`config.mk`:
```
export PLATFORM = asap7
export DESIGN_NAME = hash_wr_sched
export DESIGN_NICKNAME = d
export VERILOG_FILES = /design/src/rtl/hash_wr_sched.sv
export SDC_FILE = /design/constraint.sdc
export NUM_CORES = 1
export LEC_CHECK = 0
export BUFFER_PORTS_ARGS = -buffer_cell BUFx2_ASAP7_75t_R
export CAP_MARGIN = 20
export CORE_MARGIN = 2
export CORE_UTILIZATION = 62
export CORNER = BC
export DETAILED_ROUTE_END_ITERATION = 7
export PLACE_DENSITY_LB_ADDON = 0.3
export SLEW_MARGIN = 20
export SYNTH_ARGS = -nofsm -noshare
export SYNTH_HDL_FRONTEND = slang
export SYNTH_SLANG_ARGS = --single-unit
```
`constraint.sdc`:
```
# times in ps, capacitances in fF
create_clock -name Sys_clk -period 449 [get_ports Sys_clk]
set_clock_uncertainty 20 [all_clocks]
set_input_delay 89.8 -clock Sys_clk [delete_from_list [all_inputs] [get_ports Sys_clk]]
set_output_delay 89.8 -clock Sys_clk [all_outputs]
set_load 1 [all_outputs]
```
`src/rtl/hash_wr_sched.sv`:
```
`default_nettype none
// ============================================================================
// hash_wr_sched : port-B write arbiter (U/H round-robin) and clear sequencer
//                 for the three hash-table RAMs.            Rev 1.0
// ============================================================================
module hash_wr_sched #(
   parameter int unsigned DEPTH1 = 2140,
   parameter int unsigned DEPTH2 = 1070,
   parameter int unsigned DEPTH3 = 535
) (
   input  logic        Sys_clk,
   input  logic        Rst_n,
   input  logic        clr_start,
   output logic        clr_busy,
   output logic        clr_done,
   input  logic        u_req,
   input  logic [1:0]  u_tbl,
   input  logic [11:0] u_addr,
   input  logic [3:0]  u_data,
   output logic        u_ack,
   input  logic        h_req,
   input  logic [1:0]  h_tbl,
   input  logic [11:0] h_addr,
   input  logic [3:0]  h_data,
   output logic        h_ack,
   output logic        err,
   output logic        enb_1,
   output logic        web_1,
   output logic [11:0] addrb_1,
   output logic [3:0]  dib_1,
   output logic        enb_2,
   output logic        web_2,
   output logic [10:0] addrb_2,
   output logic [3:0]  dib_2,
   output logic        enb_3,
   output logic        web_3,
   output logic [9:0]  addrb_3,
   output logic [3:0]  dib_3
);

   localparam logic [11:0] C_D1   = 12'(DEPTH1);
   localparam logic [11:0] C_D2   = 12'(DEPTH2);
   localparam logic [11:0] C_D3   = 12'(DEPTH3);
   localparam logic [11:0] C_LAST = 12'(DEPTH1 - 1);

   typedef enum logic [1:0] {
      ST_IDLE  = 2'd0,
      ST_CLEAR = 2'd1,
      ST_DONE  = 2'd2
   } state_t;

   state_t      state_q, state_d;
   logic [11:0] cnt_q, cnt_d;
   logic        rr_q, rr_d;          // 0: U favoured, 1: H favoured
   logic        u_ack_q, u_ack_d, h_ack_q, h_ack_d;
   logic        busy_q, busy_d, done_q, done_d, err_q, err_d;
   logic        en1_q, en1_d, en2_q, en2_d, en3_q, en3_d;
   logic [11:0] addrb1_q, addrb1_d;
   logic [10:0] addrb2_q, addrb2_d;
   logic [9:0]  addrb3_q, addrb3_d;
   logic [3:0]  dib1_q, dib1_d, dib2_q, dib2_d, dib3_q, dib3_d;

   logic        u_elig, h_elig, gnt_u, gnt_h, clr_wr;
   logic [11:0] clr_addr, sel_addr;
   logic [1:0]  sel_tbl;
   logic [3:0]  sel_data;

   // A requester acked this cycle is still holding req; it must not be re-granted.
   assign u_elig = u_req && !u_ack_q;
   assign h_elig = h_req && !h_ack_q;

   always_comb begin
      state_d  = state_q;
      cnt_d    = cnt_q;
      rr_d     = rr_q;
      u_ack_d  = 1'b0;
      h_ack_d  = 1'b0;
      busy_d   = 1'b0;
      done_d   = 1'b0;
      err_d    = err_q;
      en1_d    = 1'b0;
      en2_d    = 1'b0;
      en3_d    = 1'b0;
      addrb1_d = addrb1_q;
      addrb2_d = addrb2_q;
      addrb3_d = addrb3_q;
      dib1_d   = dib1_q;
      dib2_d   = dib2_q;
      dib3_d   = dib3_q;
      clr_wr   = 1'b0;
      clr_addr = 12'd0;
      gnt_u    = 1'b0;
      gnt_h    = 1'b0;
      sel_tbl  = 2'd0;
      sel_addr = 12'd0;
      sel_data = 4'd0;

      case (state_q)
         ST_IDLE: begin
            if (clr_start) begin
               state_d = ST_CLEAR;
               cnt_d   = 12'd0;
               clr_wr  = 1'b1;
            end else begin
               gnt_u = u_elig && (!h_elig || !rr_q);
               gnt_h = h_elig && (!u_elig || rr_q);
            end
         end
         ST_CLEAR: begin
            if (cnt_q == C_LAST) begin
               state_d = ST_DONE;
               done_d  = 1'b1;
            end else begin
               cnt_d    = cnt_q + 12'd1;
               clr_wr   = 1'b1;
               clr_addr = cnt_q + 12'd1;
            end
         end
         ST_DONE: state_d = ST_IDLE;
         default: state_d = ST_IDLE;
      endcase

      // cnt_q tracks the address currently presented on the port-B outputs.
      if (clr_wr) begin
         busy_d = 1'b1;
         if (clr_addr < C_D1) begin
            en1_d    = 1'b1;
            addrb1_d = clr_addr;
            dib1_d   = 4'd0;
         end
         if (clr_addr < C_D2) begin
            en2_d    = 1'b1;
            addrb2_d = clr_addr[10:0];
            dib2_d   = 4'd0;
         end
         if (clr_addr < C_D3) begin
            en3_d    = 1'b1;
            addrb3_d = clr_addr[9:0];
            dib3_d   = 4'd0;
         end
      end

      if (gnt_u || gnt_h) begin
         rr_d     = gnt_u;
         u_ack_d  = gnt_u;
         h_ack_d  = gnt_h;
         sel_tbl  = gnt_u ? u_tbl  : h_tbl;
         sel_addr = gnt_u ? u_addr : h_addr;
         sel_data = gnt_u ? u_data : h_data;
         case (sel_tbl)
            2'd1: begin
               if (sel_addr < C_D1) begin
                  en1_d    = 1'b1;
                  addrb1_d = sel_addr;
                  dib1_d   = sel_data;
               end else err_d = 1'b1;
            end
            2'd2: begin
               if (sel_addr < C_D2) begin
                  en2_d    = 1'b1;
                  addrb2_d = sel_addr[10:0];
                  dib2_d   = sel_data;
               end else err_d = 1'b1;
            end
            2'd3: begin
               if (sel_addr < C_D3) begin
                  en3_d    = 1'b1;
                  addrb3_d = sel_addr[9:0];
                  dib3_d   = sel_data;
               end else err_d = 1'b1;
            end
            default: err_d = 1'b1;
         endcase
      end
   end

   always_ff @(posedge Sys_clk or negedge Rst_n) begin
      if (!Rst_n) begin
         state_q  <= ST_IDLE;
         cnt_q    <= 12'd0;
         rr_q     <= 1'b0;
         u_ack_q  <= 1'b0;
         h_ack_q  <= 1'b0;
         busy_q   <= 1'b0;
         done_q   <= 1'b0;
         err_q    <= 1'b0;
         en1_q    <= 1'b0;
         en2_q    <= 1'b0;
         en3_q    <= 1'b0;
         addrb1_q <= 12'd0;
         addrb2_q <= 11'd0;
         addrb3_q <= 10'd0;
         dib1_q   <= 4'd0;
         dib2_q   <= 4'd0;
         dib3_q   <= 4'd0;
      end else begin
         state_q  <= state_d;
         cnt_q    <= cnt_d;
         rr_q     <= rr_d;
         u_ack_q  <= u_ack_d;
         h_ack_q  <= h_ack_d;
         busy_q   <= busy_d;
         done_q   <= done_d;
         err_q    <= err_d;
         en1_q    <= en1_d;
         en2_q    <= en2_d;
         en3_q    <= en3_d;
         addrb1_q <= addrb1_d;
         addrb2_q <= addrb2_d;
         addrb3_q <= addrb3_d;
         dib1_q   <= dib1_d;
         dib2_q   <= dib2_d;
         dib3_q   <= dib3_d;
      end
   end

   assign clr_busy = busy_q;
   assign clr_done = done_q;
   assign u_ack    = u_ack_q;
   assign h_ack    = h_ack_q;
   assign err      = err_q;
   assign enb_1    = en1_q;
   assign web_1    = en1_q;
   assign addrb_1  = addrb1_q;
   assign dib_1    = dib1_q;
   assign enb_2    = en2_q;
   assign web_2    = en2_q;
   assign addrb_2  = addrb2_q;
   assign dib_2    = dib2_q;
   assign enb_3    = en3_q;
   assign web_3    = en3_q;
   assign addrb_3  = addrb3_q;
   assign dib_3    = dib3_q;

endmodule
`default_nettype wire

```
==> metrics.md, run 1 <==
| Metric | Value |
|---|---|
| DR top layer | M5 |
| Total die area | 222 um^2 |
| Slowest cell on the critical path | AOI211x1 |
| Vias in the first global route | 5373 |
| Highest Clock Rate | 2.57 GHz |
| Most common cell after layout, fill and taps aside | BUFx2 |
| Mean Syn Cell Area | 0.133 um^2 |
| Core area | 114 um^2 |
| Setup Crit Path Kind | reg2reg |
| Final hold violation count | 0 |
| Wl on M2 | 566 um |
| Std-Cell Rows | 39 |
| DRC | 0 |
| Total power | roughly 1.1 mW |
| Cts hold-fix bufs | 0 |
| Predominant post-synthesis flop cell | DFFASRHQNx1 |
| Power share of the clock group | 0.152 |
| Largest net degree at the start of global routing | 69 |
| Slew @ Worst Pin | 241 ps |
| XOR/XNOR share of the synthesized area | 0.0111 |
| Largest family of logic cells by synthesized area | compound AO/OA/AOI/OAI gates |
| Pins Over Slew Limit | 0 |
| Die W | about 15 um |
| Multi-input logic area | 40.4 um^2 |
| Clock sink count | 68 |
| Cts bufs inserted | 9 |
| Total GRT Usage | 0.0934 |
| Max FO, Critical Path | 16 |
| RSZ-0062 raised after global routing | false |
| Worst skew pair latency | roughly 48 ps |
| Async SR Flop Fraction | 1.00 |
| Initial Util | 0.647 |
| Simple-gate area share of the yosys netlist | 0.214 |
| Status | complete, no violations |
| Period utilization | 0.868 |
| Root Buffer | BUFx4 |
| Clock-pin slew on the worst setup and hold paths | roughly 19 ps |
| Internal | 0.659 mW |
| Io pins | 97 |
| First-pass GRT wire length | around 2800 um |
| CTS tree | done |
| Worst path arrival time | 404 ps |
| Via/cell ratio | 7.90 |
| WL/cell | 2.32 um |
| Final net count | around 730 |
| M3 Wirelength | 871 um |
| P per Cell Area | between 10000 and 15000 nW/um^2 |
| Leakage | 42.6 nW |
| VDD IR max | 5680 uV |
| Fraction of the mapped netlist area in adder cells | 0 |
| Seq pwr share | 0.312 |
| Commonest non-fill, non-tap cells in the layout | 96 x BUFx2, 79 x INVx1, 68 x DFFASRHQNx1, 68 x TIEHIx1, 45 x AO21x1 |
| Grt total ovfl | 0 |
| Post-Syn Area | 73.6 um^2 |
| Via Count | 6107 |
| Max_slew headroom | 0.246 |
| CP Capture Type | flop |
| Net Sw Power | 0.450 mW |
| Storage element area | 25.8 um^2 |
| Iteration-0 DRC Markers | 250 |
| Hold Crit Class | reg2reg |
| Combinational Power Share | 0.536 |
| Port Buffers | 96 |
| Fillcell total | 601 |
| Max Cap Violations | 0 |
| Complex-gate fraction of the synthesized area | 0.324 |
| Clk buf depth | 2 |
| Share of post-route cells with drive strength above 1 | 0.341 |
| Die Y | 14.9 um |
| FF+latch count, synth | about 70 |
| ANT cells | 0 |
| Setup Fix Bufs, Post-CTS | 0 |
| Synth cell types | 48 |
| TNS Setup | 0 ps |
| CP Launch Type | flop |
| Sw frac | 0.406 |
| Post_cts resized | 0 |
| Min Hold Slack | 19.8 ps |
| Syn-to-layout area delta | 14.6% |
| Cells along the critical path | OR5x1 > NOR3x2 > XNOR2x1 > AO21x1 > AOI211x1 > OR2x4 |
| Dpl hpwl | 1420 um |
| Syn Inst Count | 553 |
| WL M4 | 275 um |
| Htree depth | 3 |
| Routability cong. | 0.615 |
| Final setup fails | 0 |
| Total wire length | 1790 um |
| Post-DRT Antenna Nets | 0 |
| Seq/Total Area, Yosys | 0.350 |
| Syn. warnings | 1 |
| Minimum clock period | 390 ps |
| Worst Path Required | roughly 460 ps |
| Max stage delay on crit path | 91 ps |
| First-pass detailed-route iteration total | 4 |
[power groups by stage]
stage	clock network [mW]	logic, mW	registers [mW]
finish	0.169	0.595	0.346
global route	0.176	0.619	0.350
CTS	0.169	0.594	0.345
detailed placement	0	0.592	0.351
global placement	0	0.585	0.350
floorplan	0	0.508	0.330
[sequential cells by signal, indices dropped and copies added, names as in the netlist]
name      cells
dib_1         4
enb_2         1
clr_busy      1
clr_done      1
h_ack         1
state_q       2
err           1
enb_3         1
cnt_q        12
addrb_3      10
addrb_2      11
enb_1         1
dib_2         4
addrb_1      12
dib_3         4
rr_q          1
u_ack         1
[through the flow]
stage	setup slack [ps]	cells	instance area, um^2	util
2_1_floorplan	98.9	620	76.5	-
3_3_place_gp	28.5	757	82.4	0.725
3_5_place_dp	23.2	757	82.4	0.725
4_1_cts	66.7	773	84.3	0.742
5_1_grt	49.9	773	84.3	0.742
6_report	59.3	773	84.3	0.742
[synth_stat cells (3+ instances only)]
cell / count / area (um^2)
OR4x1: 8 / 0.816
OAI21x1: 10 / 1.17
NOR2x1: 12 / 1.05
AO32x1: 14 / 1.63
AOI21x1: 7 / 0.816
AOI211x1: 6 / 1.05
BUFx6f: 5 / 0.729
OR2x2: 13 / 1.14
BUFx2: 20 / 1.46
AND3x1: 27 / 2.36
OA21x2: 40 / 4.08
INVx1: 79 / 3.46
OR5x1: 6 / 0.700
NAND2x1: 31 / 2.71
OA31x2: 10 / 2.19
AO21x1: 45 / 3.94
AO22x1: 5 / 0.656
OR2x4: 3 / 0.350
DFFASRHQNx1: 68 / 25.8
AO221x1: 22 / 3.21
AND4x1: 14 / 1.43
AND2x2: 22 / 1.92
OA211x2: 10 / 1.17
OAI22x1: 12 / 1.75
BUFx3: 13 / 1.14
OR3x1: 14 / 1.22
BUFx4f: 3 / 0.350
AOI22x1: 4 / 0.583
[critical path: cells and delay by family, from the launching register on]
kind / cells / cell delay (ps)
AO/OA/AOI/OAI: 2 / 126
flip-flops: 1 / 62
AND/OR/NAND/NOR: 3 / 131
XOR/XNOR: 1 / 27
[layout make-up]
class,instances,share of cell area
clock buffer,10,0.0137
inverter,80,0.0417
timing repair buffer,101,0.0882
clock inverter,6,0.00899
tie,68,0.0353
tap,78,0.0270
sequential,68,0.306
multi-input combinational,362,0.480
[final timing paths]
check | from | to | slack (ps) | cells past startpoint
setup / recovery | cnt_q[0]$_DFFE_PN0P_ | enb_2$_DFF_PN0_ | 59 | 6
hold / removal | dib_3[2]$_DFF_PN0_ | dib_3[2]$_DFF_PN0_ | 20 | 1
setup reg to reg | cnt_q[0]$_DFFE_PN0P_ | enb_2$_DFF_PN0_ | 59 | 6
hold reg to reg | dib_3[2]$_DFF_PN0_ | dib_3[2]$_DFF_PN0_ | 20 | 1
max in group asynchronous | Rst_n | cnt_q[11]$_DFFE_PN0P_ | 289 | 1
min in group asynchronous | Rst_n | addrb_3[4]$_DFF_PN0_ | 64 | 1
[layer usage]
| metal | vias up | GRT usage |
|---|---|---|
| M1 | 2186 | - |
| M2 | 3235 | 0.208 |
| M3 | 615 | 0.187 |
| M4 | 71 | 0.0304 |
| M5 | 0 | 0.0296 |
| M6 | 0 | 0 |
| M7 | - | 0 |
[cell families (layout without fill, tap and decap cells)]
logic type | after synthesis | in the layout
AO/OA/AOI/OAI | 194 | 194
XOR/XNOR | 5 | 5
buffers and inverters | 122 | 197
flip-flops | 68 | 68
other | 1 | 68
AND/OR/NAND/NOR | 163 | 163
No activity file was read; power rests on OpenSTA's default activity.
==> run 2, diff against run 1 <==
--- a/config.mk
+++ b/config.mk
@@ -11,7 +11,7 @@
 export CORE_UTILIZATION = 62
 export CORNER = BC
 export DETAILED_ROUTE_END_ITERATION = 7
-export PLACE_DENSITY_LB_ADDON = 0.3
+export PLACE_DENSITY = 0.88
 export SLEW_MARGIN = 20
 export SYNTH_ARGS = -nofsm -noshare
 export SYNTH_HDL_FRONTEND = slang
==> metrics.md, run 2 (synthesis gave the netlist of run 1 again) <==
| Metric | Value |
|---|---|
| WL M4 | 295 um (+7.3%) |
| Io pins | 97 (unchanged) |
| Pre-CTS WS | 34.4 ps (+11.2 ps) |
| Max_slew headroom | 0.268 (+0.0217) |
| TNS Setup | 0 ps (unchanged) |
| First-pass GRT wire length | 2870 um (+4.0%) |
| Highest Clock Rate | 2.50 GHz (-2.4%) |
| Status | complete, no violations |
| P per Cell Area | 13300 nW/um^2 (+0.95%) |
| VDD IR max | 6560 uV (+16%) |
| Final setup fails | 0 (unchanged) |
| Via Count | 6190 (+1.4%) |
| Sw frac | 0.399 (-0.00680) |
| Worst path arrival time | 424 ps (+20 ps) |
| Slew @ Worst Pin | 234 ps (-6.93 ps) |
| Total wire length | 1860 um (+4.0%) |
| Iteration-0 DRC Markers | 246 (-1.6%) |
| Storage element area | 25.8 um^2 (unchanged) |
| Vias in the first global route | 5392 (+0.35%) |
| Internal | 0.671 mW (+1.8%) |
| Final hold violation count | 0 (unchanged) |
| Wl on M2 | 570 um (+0.71%) |
| Initial Util | 0.647 (unchanged) |
| Std-Cell Rows | 39 (unchanged) |
| Syn-to-layout area delta | 14.3% |
| Htree depth | 3 (unchanged) |
| Routability cong. | 0.620 (+0.81%) |
| Combinational Power Share | 0.534 (-0.002) |
| Final net count | 730 (-0.14%) |
| Placed inst area | 82.3 um^2 (-0.11%) |
| Pins Over Slew Limit | 0 (unchanged) |
| Die W | 14.9 um (unchanged) |
| M3 Wirelength | 926 um (+6.3%) |
| CP Capture Type | flop |
| Net Sw Power | 0.446 mW (-1.0%) |
| Max Cap Violations | 0 (unchanged) |
| Setup Crit Path Kind | reg2reg |
| DRC | 0 (unchanged) |
| Post_cts resized | 0 (unchanged) |
| Seq pwr share | 0.311 (about the same) |
| Max FO, Critical Path | 16 (unchanged) |
| Grt total ovfl | 0 (unchanged) |
| CTS tree | done |
| Hold Crit Class | reg2reg |
| First-pass detailed-route iteration total | 4 (unchanged) |
| Fillcell total | 586 (-2.5%) |
| Core area | 114 um^2 (unchanged) |
| Worst skew pair latency | 48 ps (about the same) |
| Commonest non-fill, non-tap cells in the layout | 96 x BUFx2, 79 x INVx1, 68 x DFFASRHQNx1, 68 x TIEHIx1, 45 x AO21x1 |
| Post-DRT Antenna Nets | 0 (unchanged) |
| Period utilization | 0.889 (+0.0215) |
| Multi-input logic area | 40.4 um^2 (unchanged) |
| CP Buf/Inv Count | 0 (unchanged) |
| WL/cell | 2.41 um (+4.2%) |
| Total GRT Usage | 0.0974 (+0.00402) |
| Minimum clock period | 399 ps (+9.66 ps) |
| Leakage | 42.5 nW (about the same) |
| Largest net degree at the start of global routing | 69 (unchanged) |
| Power share of the clock group | 0.156 (+0.004) |
| Total die area | 222 um^2 (unchanged) |
| Cells along the critical path | OR4x1 > OR5x1 > OAI21x1 > AO21x1 > AOI211x1 > AND2x2 > OA31x2 |
| Clock sink count | 68 (unchanged) |
| ANT cells | 0 (unchanged) |
| Worst path top cell family by delay | compound AO/OA/AOI/OAI gates |
| Cts bufs inserted | 9 (unchanged) |
| Clock-pin slew on the worst setup and hold paths | 18 ps (about the same) |
| Die Y | 14.9 um (unchanged) |
| Final WS setup | 49.7 ps (-9.66 ps) |
| RSZ-0062 raised after global routing | false |
| Worst Path Required | 474 ps (+11 ps) |
| Port Buffers | 96 (unchanged) |
| Clk buf depth | 2 (unchanged) |
| Share of post-route cells with drive strength above 1 | 0.340 (-0.000950) |
| Setup Fix Bufs, Post-CTS | 0 (unchanged) |
| Finished Cell Area | 84.1 um^2 (-0.26%) |
| Slowest cell on the critical path | AOI211x1 |
| Max stage delay on crit path | 66 ps (-25 ps) |
| Dpl hpwl | 1450 um (+1.6%) |
| Root Buffer | BUFx4 |
| Via/cell ratio | 8.02 (+1.5%) |
| Cts hold-fix bufs | 0 (unchanged) |
| Most common cell after layout, fill and taps aside | BUFx2 |
| CP Launch Type | flop |
==> run 2: cell count changes in the layout (fill, tap and decap cells not counted) <==
| cell | before | now |
|---|---|---|
| BUFx12 | 1 | 2 |
| BUFx3 | 5 | 4 |
| CKINVDCx5p33 | 1 | 0 |
| INVx3 | 2 | 4 |
| INVx4 | 1 | 0 |
| INVx5 | 2 | 1 |
==> run 2: worst reg2reg max path: cells and delay by family, from the launching register on <==
kind	cells	stage delay (ps)
flip-flops	1	62
AND/OR/NAND/NOR	3	134
AO/OA/AOI/OAI	4	180
==> run 2: layout make-up <==
cell class / count / share of cell area
tie cells: 68 / 0.0354
repair buffers: 100 / 0.0874
flip-flops and latches: 68 / 0.306
well taps: 78 / 0.0270
clock inverters: 5 / 0.00468
inverters: 80 / 0.0418
multi-input cells: 362 / 0.481
clock buffers: 11 / 0.0165
==> run 2: path summary, 6_finish.rpt <==
kind / startpoint / endpoint / depth (start not counted) / slack [ps]
max in group asynchronous: Rst_n / dib_3[2]$_DFF_PN0_ / 1 / 294
setup reg to reg: cnt_q[11]$_DFFE_PN0P_ / addrb_2[3]$_DFF_PN0_ / 7 / 50
min in group asynchronous: Rst_n / state_q[1]$_DFFE_PN0P_ / 1 / 64
hold reg to reg: dib_3[3]$_DFF_PN0_ / dib_3[3]$_DFF_PN0_ / 1 / 19
hold / removal: dib_3[3]$_DFF_PN0_ / dib_3[3]$_DFF_PN0_ / 1 / 19
setup / recovery: cnt_q[11]$_DFFE_PN0P_ / addrb_2[3]$_DFF_PN0_ / 7 / 50
==> run 2: per-stage QoR <==
stage               power [mW]  utilization  hold WS, ps  instances
CTS                       1.12        0.740         19.8        772
global route              1.15        0.740         20.4        772
finish                    1.12        0.740         19.4        772
floorplan                0.838            -         17.4        620
detailed placement       0.945        0.724         19.6        756
global placement         0.934        0.724         18.8        756
==> run 2: power groups by stage <==
| stage | Combinational (mW) | Clock (mW) | Sequential, mW |
|---|---|---|---|
| global placement | 0.584 | 0 | 0.350 |
| global route | 0.619 | 0.181 | 0.351 |
| finish | 0.596 | 0.174 | 0.347 |
| detailed placement | 0.593 | 0 | 0.352 |
| CTS | 0.594 | 0.175 | 0.346 |
| floorplan | 0.508 | 0 | 0.330 |
==> run 2: layer usage <==
layer	track usage	vias to the layer above	part of all wire
M1	-	2185	-
M2	0.217	3270	0.31
M3	0.198	654	0.50
M4	0.0332	81	0.16
M5	0.0264	0	0.038
M6	0	0	0
M7	0	-	0
